## src/rtl/conv_layer_seq_if.sv

```systemverilog
// Handshake and bus bundle between conv_layer_seq, its parameter/pixel sources and one conv instance.
// master = sequencer side, slave = environment (sources, conv, downstream fifo).
interface conv_layer_seq_if #(
    parameter int IN_CHANNEL = 2
);
    logic [31:0]             w_data;
    logic                    w_valid;
    logic                    w_ready;
    logic [31:0]             weight_wr_data;
    logic [31:0]             weight_wr_addr;
    logic                    weight_wr_en;
    logic [8*IN_CHANNEL-1:0] s_data;
    logic                    s_valid;
    logic                    s_ready;
    logic [8*IN_CHANNEL-1:0] conv_i_data;
    logic                    conv_i_valid;
    logic                    fifo_almost_full;
    logic                    conv_o_valid;

    modport master (
        input  w_data, w_valid, s_data, s_valid, fifo_almost_full, conv_o_valid,
        output w_ready, weight_wr_data, weight_wr_addr, weight_wr_en,
               s_ready, conv_i_data, conv_i_valid
    );

    modport slave (
        output w_data, w_valid, s_data, s_valid, fifo_almost_full, conv_o_valid,
        input  w_ready, weight_wr_data, weight_wr_addr, weight_wr_en,
               s_ready, conv_i_data, conv_i_valid
    );
endinterface

```

## src/rtl/conv_layer_seq.sv

```systemverilog
// Per-layer sequencer: replays a packed parameter stream onto the conv weight port, then gates one
// frame of pixels into conv and counts its outputs. Drain watchdog enabled by CONV_LAYER_SEQ_WDOG_EN.
module conv_layer_seq #(
    parameter int IN_WIDTH         = 8,
    parameter int IN_HEIGHT        = 8,
    parameter int OUT_WIDTH        = 8,
    parameter int OUT_HEIGHT       = 8,
    parameter int KERNEL_0         = 3,
    parameter int KERNEL_1         = 3,
    parameter int IN_CHANNEL       = 2,
    parameter int OUT_CHANNEL      = 2,
    parameter int KERNEL_BASE_ADDR = 0,
    parameter int WDOG_CYCLES      = 1024
) (
    input  logic             clk,
    input  logic             rst,
    input  logic             start,
    output logic             busy,
    output logic             done,
    output logic             err,
    conv_layer_seq_if.master bus
);
    localparam int NK         = KERNEL_0 * KERNEL_1 * IN_CHANNEL * OUT_CHANNEL;
    localparam int BIAS_BASE  = KERNEL_BASE_ADDR + NK;
    localparam int COEFF_ADDR = BIAS_BASE + OUT_CHANNEL;
    localparam int SCALE_ADDR = COEFF_ADDR + 1;
    localparam int NPIX       = IN_WIDTH * IN_HEIGHT;
    localparam int NOUT       = OUT_WIDTH * OUT_HEIGHT;
    localparam int RW         = $clog2(NK) + 1;
    localparam int PW         = $clog2(NPIX) + 1;
    localparam int OW         = $clog2(NOUT) + 1;
    localparam int PIX_W      = 8 * IN_CHANNEL;

    if (NK < 1 || NPIX < 1 || NOUT < 1 || WDOG_CYCLES < 1) begin : g_bad_params
        $error("conv_layer_seq: invalid parameter set");
    end

    typedef enum logic [2:0] {
        IDLE, LD_KERN, LD_BIAS, LD_COEFF, LD_SCALE, STREAM, DRAIN, DONE
    } state_t;

    state_t            state, ld_next;
    logic [RW-1:0]     rgn_idx, rgn_last;
    logic [31:0]       rgn_base;
    logic [PW-1:0]     pix_cnt;
    logic [OW-1:0]     out_cnt, out_cnt_nxt;
    logic              is_ld, is_coeff, w_xfer, s_rdy, s_xfer, wd_fire;
    logic              wr_en_p1;
    logic [31:0]       wr_addr_p1, wr_data_p1;
    logic              vld_p1;
    logic [PIX_W-1:0]  pix_p1;

    function automatic logic [OW-1:0] sat_inc(input logic [OW-1:0] c);
        return (c >= OW'(NOUT)) ? OW'(NOUT) : c + OW'(1);
    endfunction

    // COEFF and SCALE carry a 16-bit payload in the low half of the word.
    function automatic logic [31:0] coeff_word(input logic [31:0] w);
        return {16'b0, w[15:0]};
    endfunction

    always_comb begin
        rgn_base = 32'(KERNEL_BASE_ADDR);
        rgn_last = RW'(NK - 1);
        ld_next  = LD_BIAS;
        case (state)
            LD_BIAS:  begin rgn_base = 32'(BIAS_BASE);  rgn_last = RW'(OUT_CHANNEL - 1); ld_next = LD_COEFF; end
            LD_COEFF: begin rgn_base = 32'(COEFF_ADDR); rgn_last = '0; ld_next = LD_SCALE; end
            LD_SCALE: begin rgn_base = 32'(SCALE_ADDR); rgn_last = '0; ld_next = STREAM; end
            default:  ;
        endcase
    end

    assign is_ld       = state inside {LD_KERN, LD_BIAS, LD_COEFF, LD_SCALE};
    assign is_coeff    = (state == LD_COEFF) || (state == LD_SCALE);
    assign w_xfer      = bus.w_valid && is_ld;
    assign s_rdy       = (state == STREAM) && !bus.fifo_almost_full;
    assign s_xfer      = bus.s_valid && s_rdy;
    assign out_cnt_nxt = bus.conv_o_valid ? sat_inc(out_cnt) : out_cnt;

    always_ff @(posedge clk) begin
        if (rst) begin
            state      <= IDLE;
            rgn_idx    <= '0;
            pix_cnt    <= '0;
            out_cnt    <= '0;
            wr_en_p1   <= 1'b0;
            wr_addr_p1 <= '0;
            wr_data_p1 <= '0;
            vld_p1     <= 1'b0;
            pix_p1     <= '0;
        end else begin
            // p0 -> p1: accepted word/pixel lands on the conv ports one cycle later
            wr_en_p1 <= w_xfer;
            vld_p1   <= s_xfer;
            if (w_xfer) begin
                wr_addr_p1 <= rgn_base + 32'(rgn_idx);
                wr_data_p1 <= is_coeff ? coeff_word(bus.w_data) : bus.w_data;
            end
            if (s_xfer)
                pix_p1 <= bus.s_data;
            if (state == STREAM || state == DRAIN)
                out_cnt <= out_cnt_nxt;

            case (state)
                IDLE: if (start) begin
                    state   <= LD_KERN;
                    rgn_idx <= '0;
                    pix_cnt <= '0;
                    out_cnt <= '0;
                end
                LD_KERN, LD_BIAS, LD_COEFF, LD_SCALE: if (w_xfer) begin
                    if (rgn_idx == rgn_last) begin
                        rgn_idx <= '0;
                        state   <= ld_next;
                    end else begin
                        rgn_idx <= rgn_idx + RW'(1);
                    end
                end
                STREAM: if (s_xfer) begin
                    pix_cnt <= pix_cnt + PW'(1);
                    if (pix_cnt == PW'(NPIX - 1))
                        state <= DRAIN;
                end
                DRAIN: if (out_cnt_nxt == OW'(NOUT) || wd_fire)
                    state <= DONE;
                DONE:    state <= IDLE;
                default: state <= IDLE;
            endcase
        end
    end

`ifdef CONV_LAYER_SEQ_WDOG_EN
    localparam int WW = $clog2(WDOG_CYCLES) + 1;
    logic [WW-1:0] wd_cnt;
    logic          err_q;

    // wd_cnt holds the number of cycles elapsed since the last conv output (or DRAIN entry).
    assign wd_fire = (state == DRAIN) && !bus.conv_o_valid && (wd_cnt >= WW'(WDOG_CYCLES - 1));

    always_ff @(posedge clk) begin
        if (rst) begin
            wd_cnt <= '0;
            err_q  <= 1'b0;
        end else begin
            if (state != DRAIN)
                wd_cnt <= '0;
            else if (bus.conv_o_valid)
                wd_cnt <= WW'(1);
            else
                wd_cnt <= wd_cnt + WW'(1);
            if (wd_fire)
                err_q <= 1'b1;
        end
    end

    assign err = err_q;
`else
    assign wd_fire = 1'b0;
    assign err     = 1'b0;
`endif

    assign busy               = (state != IDLE);
    assign done               = (state == DONE);
    assign bus.w_ready        = is_ld;
    assign bus.s_ready        = s_rdy;
    assign bus.weight_wr_en   = wr_en_p1;
    assign bus.weight_wr_addr = wr_addr_p1;
    assign bus.weight_wr_data = wr_data_p1;
    assign bus.conv_i_valid   = vld_p1;
    assign bus.conv_i_data    = pix_p1;
endmodule
```

## src/flat_wrapper.sv

```systemverilog
// flat-port wrapper written by rule: the top's interface ports become plain ports
module conv_layer_seq_flat 
#(
    parameter int IN_WIDTH         = 8,
    parameter int IN_HEIGHT        = 8,
    parameter int OUT_WIDTH        = 8,
    parameter int OUT_HEIGHT       = 8,
    parameter int KERNEL_0         = 3,
    parameter int KERNEL_1         = 3,
    parameter int IN_CHANNEL       = 2,
    parameter int OUT_CHANNEL      = 2,
    parameter int KERNEL_BASE_ADDR = 0,
    parameter int WDOG_CYCLES      = 1024
)
  (clk, rst, start, busy, done, err, bus_w_data, bus_w_valid, bus_s_data, bus_s_valid, bus_fifo_almost_full, bus_conv_o_valid, bus_w_ready, bus_weight_wr_data, bus_weight_wr_addr, bus_weight_wr_en, bus_s_ready, bus_conv_i_data, bus_conv_i_valid);
  conv_layer_seq_if #(.IN_CHANNEL(IN_CHANNEL)) bus_i ();
  input  logic clk;
  input  logic rst;
  input  logic start;
  output logic busy;
  output logic done;
  output logic err;
  input wire logic [$bits(bus_i.w_data)-1:0] bus_w_data;
  input wire logic [$bits(bus_i.w_valid)-1:0] bus_w_valid;
  input wire logic [$bits(bus_i.s_data)-1:0] bus_s_data;
  input wire logic [$bits(bus_i.s_valid)-1:0] bus_s_valid;
  input wire logic [$bits(bus_i.fifo_almost_full)-1:0] bus_fifo_almost_full;
  input wire logic [$bits(bus_i.conv_o_valid)-1:0] bus_conv_o_valid;
  output wire logic [$bits(bus_i.w_ready)-1:0] bus_w_ready;
  output wire logic [$bits(bus_i.weight_wr_data)-1:0] bus_weight_wr_data;
  output wire logic [$bits(bus_i.weight_wr_addr)-1:0] bus_weight_wr_addr;
  output wire logic [$bits(bus_i.weight_wr_en)-1:0] bus_weight_wr_en;
  output wire logic [$bits(bus_i.s_ready)-1:0] bus_s_ready;
  output wire logic [$bits(bus_i.conv_i_data)-1:0] bus_conv_i_data;
  output wire logic [$bits(bus_i.conv_i_valid)-1:0] bus_conv_i_valid;
  assign bus_i.w_data = bus_w_data;
  assign bus_i.w_valid = bus_w_valid;
  assign bus_i.s_data = bus_s_data;
  assign bus_i.s_valid = bus_s_valid;
  assign bus_i.fifo_almost_full = bus_fifo_almost_full;
  assign bus_i.conv_o_valid = bus_conv_o_valid;
  assign bus_w_ready = bus_i.w_ready;
  assign bus_weight_wr_data = bus_i.weight_wr_data;
  assign bus_weight_wr_addr = bus_i.weight_wr_addr;
  assign bus_weight_wr_en = bus_i.weight_wr_en;
  assign bus_s_ready = bus_i.s_ready;
  assign bus_conv_i_data = bus_i.conv_i_data;
  assign bus_conv_i_valid = bus_i.conv_i_valid;
  conv_layer_seq #(.IN_WIDTH(IN_WIDTH), .IN_HEIGHT(IN_HEIGHT), .OUT_WIDTH(OUT_WIDTH), .OUT_HEIGHT(OUT_HEIGHT), .KERNEL_0(KERNEL_0), .KERNEL_1(KERNEL_1), .IN_CHANNEL(IN_CHANNEL), .OUT_CHANNEL(OUT_CHANNEL), .KERNEL_BASE_ADDR(KERNEL_BASE_ADDR), .WDOG_CYCLES(WDOG_CYCLES)) u_core (.clk(clk), .rst(rst), .start(start), .busy(busy), .done(done), .err(err), .bus(bus_i));
endmodule
```

## config.mk

```make
export PLATFORM = asap7
export DESIGN_NAME = conv_layer_seq_flat
export DESIGN_NICKNAME = d
export VERILOG_FILES = /design/src/rtl/conv_layer_seq_if.sv /design/src/rtl/conv_layer_seq.sv /design/src/flat_wrapper.sv
export SDC_FILE = /design/constraint.sdc
export NUM_CORES = 1
export LEC_CHECK = 0
export ABC_AREA = 1
export ABC_CLOCK_PERIOD_IN_PS = 280
export BUFFER_PORTS_ARGS = -buffer_cell BUFx2_ASAP7_75t_R
export CAP_MARGIN = 40
export CORE_MARGIN = 2
export CORE_UTILIZATION = 50
export CORNER = BC
export DETAILED_ROUTE_END_ITERATION = 10
export GPL_ROUTABILITY_DRIVEN = 0
export PLACE_DENSITY = 0.78
export SLEW_MARGIN = 25
export SYNTH_ARGS = -nofsm -noshare
export SYNTH_HDL_FRONTEND = slang
export SYNTH_SLANG_ARGS = --single-unit
```

## constraint.sdc

```tcl
# times in ps, capacitances in fF
create_clock -name clk -period 280 [get_ports clk]
set_clock_uncertainty 20 [all_clocks]
set_input_delay 14 -clock clk [delete_from_list [all_inputs] [get_ports clk]]
set_output_delay 14 -clock clk [all_outputs]
set_load 0.5 [all_outputs]
```

After elaboration in Yosys (flattened, before gate mapping)

Cells that the tools add are included.

Bits in registers: 106
Input port bits: 55

Add/sub/neg operators: 4
Magnitude comparators: 1
Equality and inequality tests: 16
Mux-type cells: 22
Reductions and logical operators: 16

Operators by type and width:

| kind                  | count |
|---|---|
| $mux W7               | 9 |
| $mux W32              | 1 |
| $pmux W7 S2           | 2 |
| $add A7 B1 Y7 const B | 3 |
| $mux W3               | 6 |
| $pmux W6 S3           | 1 |
| $pmux W3 S5           | 1 |
| $eq A3 B3 Y1 const B  | 4 |
| $pmux W6 S2           | 1 |
| $pmux W3 S3           | 1 |
| $add A6 B7 Y8         | 1 |
| $eq A7 B6 Y1          | 1 |
| $eq A7 B6 Y1 const B  | 1 |
| $eq A7 B7 Y1 const B  | 1 |
| $ge A7 B7 Y1 const B  | 1 |
| $eq A3 B2 Y1 const B  | 2 |
| $ne A2 B1 Y1 const B  | 3 |
| $ne A2 B2 Y1 const B  | 3 |
| $reduce_and A3 Y1     | 2 |
| $reduce_and A6 Y1     | 1 |
| $reduce_bool A2 Y1    | 2 |
| $reduce_bool A4 Y1    | 1 |
| $reduce_or A4 Y1      | 1 |
| $eq A3 B1 Y1 const B  | 1 |
| other kinds (6)       | 9 |

Longest topological paths before layout

Gate-level depths: netlist of run 1.

Depth after elaboration: 7
Mapped depth: 13

Worst setup path before layout of run 1

OpenSTA, ideal clock, no wires.

Path kind: reg2reg
Start: register u_core.state[1]
End: register u_core.wr_addr_p1[5], in the netlist u_core.bus.weight_wr_addr[5]
Data arrival time: 207.7 ps
Required time: 245.0 ps
Path slack: 37.2 ps
Cell stages (with the launch flop): 10
Path through: DFFHQNx1 INVx2 AOI21x1 NOR2x2 INVx3 BUFx4f AO21x1 AOI21x1 XOR2x2 OA21x2

Cells in the longest elaborated chain, start to end: 3

RTL lines:

| item                                                 | line                                       | source |
|---|---|---|
| start, declared                                      | conv_layer_seq.sv:42                       | `state_t state, ld_next;` |
| start signal, assigned                               | conv_layer_seq.sv:115                      | `state <= ld_next;` |
| $eq A3 B3 Y1 (tied with other cells)                 | conv_layer_seq.sv:66, conv_layer_seq.sv:74 |  |
| $pmux W6 S3 or $reduce_bool A4 Y1 (tied branches)    | conv_layer_seq.sv:66, conv_layer_seq.sv:74 |  |
| $add A6 B7 Y8 or $logic_and A1 B1 Y1 (tied branches) | conv_layer_seq.sv:97, conv_layer_seq.sv:76 |  |
| end signal, assigned                                 | conv_layer_seq.sv:97                       | `wr_addr_p1 <= rgn_base + 32'(rgn_idx);` |
| end, declared                                        | conv_layer_seq.sv:49                       | `logic [31:0] wr_addr_p1, wr_data_p1;` |

Several ways; a longest one is shown, not always the timed one.
A chain may end at the register's enable or synchronous reset.

Worst setup path after layout of run 1

Start: register u_core.state[0]
End: register u_core.wr_data_p1[6], in the netlist u_core.bus.weight_wr_data[6]

Cells in the longest elaborated chain, start to end: 3

RTL lines:

| item                                 | line                 | source |
|---|---|---|
| $eq A3 B1 Y1 (tied with other cells) | conv_layer_seq.sv:74 | `assign is_ld = state inside {LD_KERN, LD_BIAS, LD_COEFF, LD_SCALE};` |
| $reduce_bool A4 Y1 (*)               | conv_layer_seq.sv:74 |  |
| $logic_and A1 B1 Y1 (*)              | conv_layer_seq.sv:76 | `assign w_xfer = bus.w_valid && is_ld;` |
| end signal, assigned                 | conv_layer_seq.sv:98 | `wr_data_p1 <= is_coeff ? coeff_word(bus.w_data) : bus.w_data;` |
| end, declared                        | conv_layer_seq.sv:49 |  |

Mark *: on every way between the ends. The rest lies on a longest branch, timed or not.

==> impl_metrics.toml, run 1 <==
[sta]
final.period_utilization_pct = 96.8
final-hold-violation-count = 0
final-setup-viol-count = 0
setup_repair_after_global_routing_missed_its_margin = "no"
setup_tns_ps = 0
max_clock_freq_ghz = 3.69
timing.slew.headroom_pct = 75.9
final.min_clock_period_ps = 271
timing.final.max_slew_violations = 0
worst_slew_pin_slew_ps = 77.3

[yosys]
yosysTopAreaCellShare_pct = 37.8
postSynthAreaPerCell_um2 = 0.119
netlist.top_cell.by_area = "DFFHQNx1_ASAP7_75t_R"
syn-instance-count = 531
yosys_register_bits = 82
synthesis.yosys.warnings = 1
yosys.cell_types.count = 30
synth_area_leaders = "DFFHQNx1_ASAP7_75t_R 38%, OA21x2_ASAP7_75t_R 13%, INVx1_ASAP7_75t_R 7.1%, NOR2x1_ASAP7_75t_R 6.1%, BUFx2_ASAP7_75t_R 4.8%"
synth_seq_area_share_pct = 37.8
synth.cell_area_um2 = 63.3

[hold_path]
timing.hold.worst.class = "input pin to flop"

[grt]
via_count_of_the_first_global_routing_pass = 5080
grt_overflow = 0
global_route_wire_length_before_repair_mm = 2.53
track_usage_pct = 8.36
grt_max_degree = 46

[cts]
worstSkewPairLatency_ps = 49
cts-buffers-inserted = 9
cts.root.buffer_cell = "BUFx4_ASAP7_75t_R"
max-clock-path-buffers = 2
clock_tree_from_tritoncts = "done"
cts_h_tree_depth = 3
cts_num_sinks = 82
clkSlewWorstSetupHoldPaths_ps = 20

[worst_setup_path]
critical_path.endpoint_type = "flop"
cell_with_the_largest_stage_delay_on_the_worst_path = "DFFHQNx2_ASAP7_75t_R"
cp_num_buf_inv = 4
cp_cell_sequence = "INVx3 -> AOI21x1 -> NOR2x2 -> INVx3 -> NAND2x2 -> NAND2x2 -> BUFx3 -> OA21x2 -> BUFx2 -> OA21x2"
worst-setup-path-type = "flop to flop"
cp_slowest_stage_delay_ps = 54
path_max_fanout = 19
worst-endpoint-required_ps = 301
critPathArrivalTime_ps = 292
setup.worst_path.start_class = "flop"
critical_path.top_delay_family = "buffers and inverters"

[cells_and_area]
drive_above_1_share_pct = 54.9
final_design_area_no_fill_um2 = 88.6
num_antenna_cells = 0
count_of_nets_after_finishing = 885
area_delta_synth_final_pct = 40.0
layout_common_cells = "304 x BUFx2_ASAP7_75t_R, 102 x INVx1_ASAP7_75t_R, 83 x OA21x2_ASAP7_75t_R"
final_common_cell = "BUFx2_ASAP7_75t_R"
final_util_pct = 71.6
fillers = 531

[pwr]
standby_leakage_power_nw = 56.2
power.density_cell_area_nw_per_um2 = 20400
vdd_ir_drop_max_mv = 14.5

[floorplanning]
dieHeight_um = 15.2
core.rowCount = 41
dieArea_um2 = 233
io_pins = 142
fp.coreArea_um2 = 124
fp.dieW_um = 15.2
start_util_pct = 51.1

[job]
maxCapViolCount = 0

[placed_design]
port_buffers = 116
postPlaceCellArea_um2 = 72.2
dp_hpwl_mm = 1.10

[routing]
drt_drc_violations_left = 0
detail_route_antenna_nets = 0
totalWireLength_mm = 1.80
routed-via-count = 5664
m3_wirelength_um = 916
routedLengthm2_um = 592
vias_per_cell = 6.18
routed_wire_length_per_instance_um = 1.97
dr.first_iter.drc_count = 115
drt_first_pass_iters = 3
m4RoutedLength_um = 203

[outcome]
status = "complete, no violations"
timing repair:
action	CTS	global route
hold buffers	148	40
setup buffers	0	0
hold endpoints to repair	63	31
endpoints found under the setup margin	0	30
gates resized for setup	0	4
final timing paths:
| check | startpoint | end | slack (ps) | cells past startpoint |
|---|---|---|---|---|
| max | u_core.state[0]$_SDFFE_PP0P_ | u_core.bus.weight_wr_data[6]$_SDFFE_PP0P_ | 9 | 10 |
| min | rst | u_core.bus.weight_wr_en$_SDFF_PP0_ | 3 | 4 |
| max reg2reg | u_core.state[0]$_SDFFE_PP0P_ | u_core.bus.weight_wr_data[6]$_SDFFE_PP0P_ | 9 | 10 |
| min reg2reg | u_core.rgn_idx[6]$_SDFFE_PP0P_ | u_core.rgn_idx[6]$_SDFFE_PP0P_ | 26 | 2 |
area by class of cell:
type | instances | area [µm²] | share of cell area (%)
well taps | 82 | 2.39 | 2.70
inverters | 111 | 5.04 | 5.70
clock inverters | 2 | 0.423 | 0.477
multi-input cells | 287 | 30.4 | 34.3
repair buffers | 314 | 23.1 | 26.1
flip-flops and latches | 82 | 23.9 | 27.0
clock buffers | 14 | 2.17 | 2.45
tie cells | 25 | 1.09 | 1.23
metrics by stage:
| step | setup WS, ps | hold WS [ps] | instances | power [W] |
|---|---|---|---|---|
| floorplan | 37.2 | -0.798 | 555 | 0.00122 |
| global placement | 15.5 | 10.9 | 713 | 0.00135 |
| detailed placement | 9.90 | 11.0 | 713 | 0.00136 |
| CTS | 5.23 | -19.4 | 877 | 0.00178 |
| global route | 0.409 | 1.17 | 917 | 0.00186 |
| finish | 9.07 | 2.89 | 917 | 0.00181 |
worst register-to-register path: stages, from the launching register on:
cell	delay (ps)
DFFHQNx2_ASAP7_75t_R	54
INVx3_ASAP7_75t_R	13
AOI21x1_ASAP7_75t_R	20
NOR2x2_ASAP7_75t_R	16
INVx3_ASAP7_75t_R	15
NAND2x2_ASAP7_75t_R	15
NAND2x2_ASAP7_75t_R	25
BUFx3_ASAP7_75t_R	31
OA21x2_ASAP7_75t_R	26
BUFx2_ASAP7_75t_R	14
OA21x2_ASAP7_75t_R	16
cells by family after synthesis:
family | Yosys count | share of synthesized area (%)
AOI/OAI and AO/OA | 169 | 28.4
xor gates and xnor gates | 10 | 2.56
buffers and inverters | 161 | 14.2
DFF | 82 | 37.8
other | 1 | 0.0691
and+or+nand+nor | 108 | 17.1
state kept, by name, indices dropped and copies added (netlist names):
| name | count |
|---|---|
| u_core.pix_cnt | 7 |
| u_core.bus.weight_wr_data | 32 |
| u_core.bus.weight_wr_en | 1 |
| u_core.bus.conv_i_data | 16 |
| u_core.state | 3 |
| u_core.bus.weight_wr_addr | 8 |
| u_core.bus.conv_i_valid | 1 |
| u_core.out_cnt | 7 |
| u_core.rgn_idx | 7 |
Yosys cell counts (all sizes together):
library cell	n
NAND3	7
AO21	22
OA211	6
NOR3	6
AOI21	23
OAI21	18
XOR2	10
OR3	1
TIELO	1
OR4	3
AO32	16
AND2	10
OA21	83
NAND2	24
DFFHQN	82
AND3	10
NOR2	47
BUF	50
AOI211	1
INV	111
power by group:
part | switching [W] | leakage [nW] | internal [W]
clock | 0.000168 | 2.09 | 0.000211
combinational | 0.000407 | 40.5 | 0.000373
sequential | 0.0000528 | 13.5 | 0.000596
layer usage:
metal / GRT usage, % / vias up / part of all wire (%)
M1: - / 2243 / -
M6: 0 / 0 / 0
M4: 3.40 / 89 / 11
M7: 0 / - / 0
M2: 17.5 / 2952 / 33
M3: 17.1 / 380 / 51
M5: 2.61 / 0 / 5.0
(Power assumes the default switching activity.)
==> inputs of run 2 (changes only) <==
--- a/config.mk
+++ b/config.mk
@@ -6,11 +6,11 @@
 export NUM_CORES = 1
 export LEC_CHECK = 0
 export ABC_AREA = 1
-export ABC_CLOCK_PERIOD_IN_PS = 280
+export ABC_CLOCK_PERIOD_IN_PS = 245
 export BUFFER_PORTS_ARGS = -buffer_cell BUFx2_ASAP7_75t_R
 export CAP_MARGIN = 40
 export CORE_MARGIN = 2
-export CORE_UTILIZATION = 50
+export CORE_UTILIZATION = 48
 export CORNER = BC
 export DETAILED_ROUTE_END_ITERATION = 10
 export GPL_ROUTABILITY_DRIVEN = 0
==> constraint.sdc (replaced) <==
# times in ps, capacitances in fF
create_clock -name clk -period 245 [get_ports clk]
set_clock_uncertainty 20 [all_clocks]
set_input_delay 12.25 -clock clk [delete_from_list [all_inputs] [get_ports clk]]
set_output_delay 12.25 -clock clk [all_outputs]
set_load 0.5 [all_outputs]
==> run 2 against run 1 <==
Compared with the run above:
- core utilization fell by 0.94 points
- power rose by 13%
- register-to-register slack got worse by 4 ps
- cell count rose by 1.2%
- clock power fell by 2%
- non-clock buffer count rose by 12
- combinational power rose by 19%
- setup slack got worse by 3.9 ps
- critical path type unchanged
==> impl_metrics.toml, run 2 (synthesis results as in run 1) <==
[cells_and_area]
final_common_cell = "BUFx2_ASAP7_75t_R"
num_antenna_cells = 0
max_ffs_per_register = 32
layout_common_cells = "303 x BUFx2_ASAP7_75t_R, 102 x INVx1_ASAP7_75t_R, 83 x OA21x2_ASAP7_75t_R"
area_delta_synth_final_pct = 40.8
count_of_nets_after_finishing = 897
drive_above_1_share_pct = 55.4
fillers = 550
final_cell_count_no_fill = 928

[cts]
cts-buffers-inserted = 9
clock_tree_from_tritoncts = "done"
max-clock-path-buffers = 2
cts.root.buffer_cell = "BUFx4_ASAP7_75t_R"
cts_h_tree_depth = 3
clkSlewWorstSetupHoldPaths_ps = 19
cts_num_sinks = 82
worstSkewPairLatency_ps = 48

[floorplanning]
io_pins = 142
fp.coreArea_um2 = 126
start_util_pct = 50.2
fp.dieW_um = 15.5
dieArea_um2 = 240
core.rowCount = 41
dieHeight_um = 15.5

[sta]
timing.slew.headroom_pct = 70.0
final-hold-violation-count = 0
worst_slew_pin_slew_ps = 96.2
max_clock_freq_ghz = 4.17
final.period_utilization_pct = 97.9
hold_slack_ps = 2.40
final.min_clock_period_ps = 240
final-setup-viol-count = 0
setup_repair_after_global_routing_missed_its_margin = "yes"
timing.final.max_slew_violations = 0

[worst_setup_path]
critical_path.endpoint_type = "flop"
worst-endpoint-required_ps = 266
worst-setup-path-type = "flop to flop"
path_max_fanout = 25
setup.worst_path.start_class = "flop"
critPathArrivalTime_ps = 261

[pwr]
power.density_cell_area_nw_per_um2 = 22900
vdd_ir_drop_max_mv = 8.63
standby_leakage_power_nw = 56.6

[grt]
global_route_wire_length_before_repair_mm = 2.62
via_count_of_the_first_global_routing_pass = 5172
grt_max_degree = 46
track_usage_pct = 8.33
grt_overflow = 0

[placed_design]
port_buffers = 116
cells_after_dpl = 724
dp_hpwl_mm = 1.13

[routing]
drt_drc_violations_left = 0
vias_per_cell = 6.22
totalWireLength_mm = 1.82
routed-via-count = 5771
detail_route_antenna_nets = 0
routed_wire_length_per_instance_um = 1.96
drt_first_pass_iters = 4
dr.first_iter.drc_count = 110

[outcome]
status = "complete, no violations"

[hold_path]
timing.hold.worst.class = "input pin to flop"

[job]
maxCapViolCount = 0
run 2: changes by cell type in the layout (fill, tap and decap cells not counted), sizes merged:
cell and delta:
BUF +11, CKINVDC -1, INV +1
run 2: final cells by class:
type | count | area (µm²) | share of cell area (%)
Multi-Input combinational cell | 287 | 30.4 | 34.1
Timing Repair Buffer | 326 | 24.3 | 27.3
Sequential cell | 82 | 24.0 | 26.9
Inverter | 111 | 5.04 | 5.66
Tap cell | 82 | 2.39 | 2.68
Clock buffer | 13 | 1.78 | 2.00
Tie cell | 25 | 1.09 | 1.23
Clock inverter | 2 | 0.190 | 0.213
run 2: where the power goes:
group / switching, W / internal, W / total (W)
Sequential: 0.0000583 / 0.000683 / 0.000741
Clock: 0.000179 / 0.000190 / 0.000369
Combinational: 0.000474 / 0.000454 / 0.000928
Total: 0.000711 / 0.00133 / 0.00204
run 2: what timing repair did:
action / CTS / global route
resized for setup: 0 / 4
setup buffers: 0 / 3
endpoints found under the setup margin: 0 / 56
hold endpoints to repair: 69 / 27
hold buffers: 149 / 37
run 2: per-stage QoR:
stage	total power, W	utilization [%]	worst slack (ps)	TNS, ps	cell area, µm²
CTS	0.00200	68.2	2.16	0	86.1
finish	0.00204	70.6	5.21	0	89.1
floorplan	0.00139	-	2.23	0	64.3
global placement	0.00159	58.1	5.23	0	73.2
detailed placement	0.00160	58.1	0.587	0	73.2
global route	0.00210	70.6	-2.39	-2.80	89.1
run 2: critical path, cell delays in order, from the launching register on:
cell and delay, ps:
DFFHQNx2_ASAP7_75t_R 53, BUFx3_ASAP7_75t_R 19, XOR2x2_ASAP7_75t_R 25, NAND2x1_ASAP7_75t_R 13
NAND2x2_ASAP7_75t_R 19, NAND2x2_ASAP7_75t_R 14, BUFx6f_ASAP7_75t_R 23, AO21x1_ASAP7_75t_R 21
AOI21x1_ASAP7_75t_R 9, BUFx2_ASAP7_75t_R 14
run 2: final timing paths:
check | start | depth (start not counted) | slack [ps] | end
min reg2reg | u_core.bus.weight_wr_addr[6]$_SDFFE_PP0P_ | 2 | 26 | u_core.bus.weight_wr_addr[6]$_SDFFE_PP0P_
max reg2reg | u_core.state[0]$_SDFFE_PP0P_ | 9 | 5 | u_core.bus.weight_wr_addr[7]$_SDFFE_PP0P_
min | bus_conv_o_valid | 6 | 2 | u_core.out_cnt[2]$_SDFF_PP0_
max | u_core.state[0]$_SDFFE_PP0P_ | 9 | 5 | u_core.bus.weight_wr_addr[7]$_SDFFE_PP0P_
run 2: layer usage:
layer | track usage, % | vias up | share of wire, % | routed length (µm)
M7 | 0 | - | 0 | 0
M6 | 0 | 0 | 0 | 0
M5 | 2.36 | 0 | 4.3 | 79
M4 | 3.29 | 76 | 11 | 200
M3 | 17.2 | 428 | 51 | 920
M2 | 17.6 | 3001 | 34 | 620
M1 | - | 2266 | - | -
==> inputs of run 3 (changes only) <==
--- a/config.mk
+++ b/config.mk
@@ -6,7 +6,6 @@
 export NUM_CORES = 1
 export LEC_CHECK = 0
 export ABC_AREA = 1
-export ABC_CLOCK_PERIOD_IN_PS = 245
 export BUFFER_PORTS_ARGS = -buffer_cell BUFx2_ASAP7_75t_R
 export CAP_MARGIN = 40
 export CORE_MARGIN = 2
@@ -14,8 +13,8 @@
 export CORNER = BC
 export DETAILED_ROUTE_END_ITERATION = 10
 export GPL_ROUTABILITY_DRIVEN = 0
-export PLACE_DENSITY = 0.78
-export SLEW_MARGIN = 25
+export PLACE_DENSITY_LB_ADDON = 0.2
+export SLEW_MARGIN = 15
 export SYNTH_ARGS = -nofsm -noshare
 export SYNTH_HDL_FRONTEND = slang
 export SYNTH_SLANG_ARGS = --single-unit
==> run 3 against run 2 <==
Compared with the run above:
- largest cell class unchanged
- first-iteration DRC count decreased by 13%
- final area is 1.1% higher
- sequential power hardly changed
- setup slack gained 1.4 ps
- sequential share of layout area down 0.29 points
- largest power group unchanged
- core utilization increased by 0.77 points
- non-clock buffer count rose by 5
- register-to-register slack about the same
- critical path depth fell by 1
- clock power rose by 19%
==> impl_metrics.toml, run 3 (synthesis results as in run 1) <==
[worst_setup_path]
cp-startpoint = "u_core.state[0]$_SDFFE_PP0P_"
critPathCapture = "u_core.bus.weight_wr_data[11]$_SDFFE_PP0P_"
reg2reg_depth = 8
critical_path.endpoint_type = "flop"
critPathArrivalTime_ps = 259
path_max_fanout = 23
rr_endpoint = "u_core.bus.weight_wr_data[11]$_SDFFE_PP0P_"
reg2reg_slack_ps = 7
worst-endpoint-required_ps = 266
setup.worst_path.start_class = "flop"
worst-setup-path-type = "flop to flop"
critical_path.reg2reg.startpoint = "u_core.state[0]$_SDFFE_PP0P_"

[sta]
final-setup-viol-count = 0
final.min_clock_period_ps = 238
timing.final.max_slew_violations = 0
hold_slack_ps = 1.11
setup_tns_ps = 0
worst_slew_pin_slew_ps = 75.6
timing.slew.headroom_pct = 76.4
final-hold-violation-count = 0
setup_repair_after_global_routing_missed_its_margin = "no"
final.period_utilization_pct = 97.3
max_clock_freq_ghz = 4.19

[cts]
clkSlewWorstSetupHoldPaths_ps = 22
worstSkewPairLatency_ps = 50
clock_tree_from_tritoncts = "done"
cts_h_tree_depth = 3
cts_num_sinks = 82
cts-buffers-inserted = 9
max-clock-path-buffers = 2
cts.root.buffer_cell = "BUFx4_ASAP7_75t_R"
postCtsSetupBuffers = 0

[cells_and_area]
final_common_cell = "BUFx2_ASAP7_75t_R"
num_antenna_cells = 0
max_ffs_per_register = 32
final_util_pct = 71.4
area_delta_synth_final_pct = 42.4
drive_above_1_share_pct = 55.6
count_of_nets_after_finishing = 902
final_cell_count_no_fill = 934
layout_common_cells = "306 x BUFx2_ASAP7_75t_R, 103 x INVx1_ASAP7_75t_R, 83 x OA21x2_ASAP7_75t_R"

[placed_design]
port_buffers = 116
cells_after_dpl = 728
dp_hpwl_mm = 1.13

[floorplanning]
dieArea_um2 = 240
dieHeight_um = 15.5
fp.coreArea_um2 = 126
fp.dieW_um = 15.5
core.rowCount = 41
start_util_pct = 50.2
io_pins = 142

[routing]
drt_first_pass_iters = 4
drt_drc_violations_left = 0
m4RoutedLength_um = 206
routed-via-count = 5672
vias_per_cell = 6.07
m3_wirelength_um = 800
dr.first_iter.drc_count = 96
routed_wire_length_per_instance_um = 1.85
detail_route_antenna_nets = 0
routedLengthm2_um = 642
totalWireLength_mm = 1.73

[grt]
track_usage_pct = 8.17
via_count_of_the_first_global_routing_pass = 5131
grt_max_degree = 40
global_route_wire_length_before_repair_mm = 2.57
grt_overflow = 0

[pwr]
power.density_cell_area_nw_per_um2 = 23400
standby_leakage_power_nw = 57.2
vdd_ir_drop_max_mv = 7.03

[job]
maxCapViolCount = 0

[outcome]
status = "complete, no violations"

[hold_path]
timing.hold.worst.class = "input pin to flop"
==> run 3: changes by cell type in the layout (fill, tap and decap cells not counted), sizes merged <==
cell	previous run	this run
BUF	339	343
CKINVDC	0	1
INV	113	114
==> run 3: cell type report <==
cell class / count / area, µm²
Clock buffer: 12 / 2.03
Timing Repair Buffer: 331 / 24.6
Multi-Input combinational cell: 287 / 30.4
Fill cell: 565 / 36.1
Inverter: 111 / 5.03
Tap cell: 82 / 2.39
Sequential cell: 82 / 24.0
Tie cell: 25 / 1.09
Clock inverter: 4 / 0.612
==> run 3: stage by stage <==
step | setup WS [ps] | total power [W] | instance area (µm²)
after detailed placement | 0.144 | 0.00160 | 73.5
final | 6.57 | 0.00211 | 90.1
after floorplan | 2.23 | 0.00139 | 64.3
after global placement | 2.99 | 0.00160 | 73.5
after global routing | 0.339 | 0.00218 | 90.1
after CTS | 1.71 | 0.00209 | 87.1
==> run 3: worst min path at each step <==
stage / startpoint / end / slack, ps / cells past startpoint
3_5_place_dp: bus_w_data[31] / u_core.bus.weight_wr_data[31]$_SDFFE_PP0P_ / 9 / 2
3_3_place_gp: bus_w_data[27] / u_core.bus.weight_wr_data[27]$_SDFFE_PP0P_ / 9 / 2
5_1_grt: bus_w_data[11] / u_core.bus.weight_wr_data[11]$_SDFFE_PP0P_ / -0.05 / 6
6_report: bus_fifo_almost_full / u_core.bus.conv_i_valid$_SDFF_PP0_ / 1 / 5
4_1_cts: bus_w_data[25] / u_core.bus.weight_wr_data[25]$_SDFFE_PP0P_ / -22 / 4
2_1_floorplan: bus_w_data[17] / u_core.bus.weight_wr_data[17]$_SDFFE_PP0P_ / -3 / 1
==> run 3: report_power, final <==
| group | internal, W | switching, W | total (W) |
|---|---|---|---|
| Sequential | 0.000681 | 0.0000589 | 0.000740 |
| Clock | 0.000237 | 0.000203 | 0.000440 |
| Combinational | 0.000460 | 0.000468 | 0.000928 |
| Total | 0.00138 | 0.000730 | 0.00211 |
==> run 3: what timing repair did <==
action / in CTS / in global routing
endpoints found under the setup margin: 0 / 38
endpoints found under the hold margin: 71 / 27
resized for setup: 0 / 5
hold buffers: 151 / 39
==> run 3: per-layer routing <==
metal,global-route usage [%],share of wire [%],up-vias
M5,2.86,4.5,0
M4,4.16,12,78
M1,-,-,2278
M3,15.9,46,362
M7,0,0,-
M6,0,0,0
M2,17.1,37,2954
==> run 3: critical path, cell delays in order (launching register included) <==
cell and delay, ps:
DFFHQNx2_ASAP7_75t_R 56, AOI21x1_ASAP7_75t_R 24, NOR2x2_ASAP7_75t_R 17, INVx3_ASAP7_75t_R 13, NAND2x2_ASAP7_75t_R 10, NAND2x2_ASAP7_75t_R 17
BUFx4f_ASAP7_75t_R 27, OA21x2_ASAP7_75t_R 22, OA21x2_ASAP7_75t_R 15
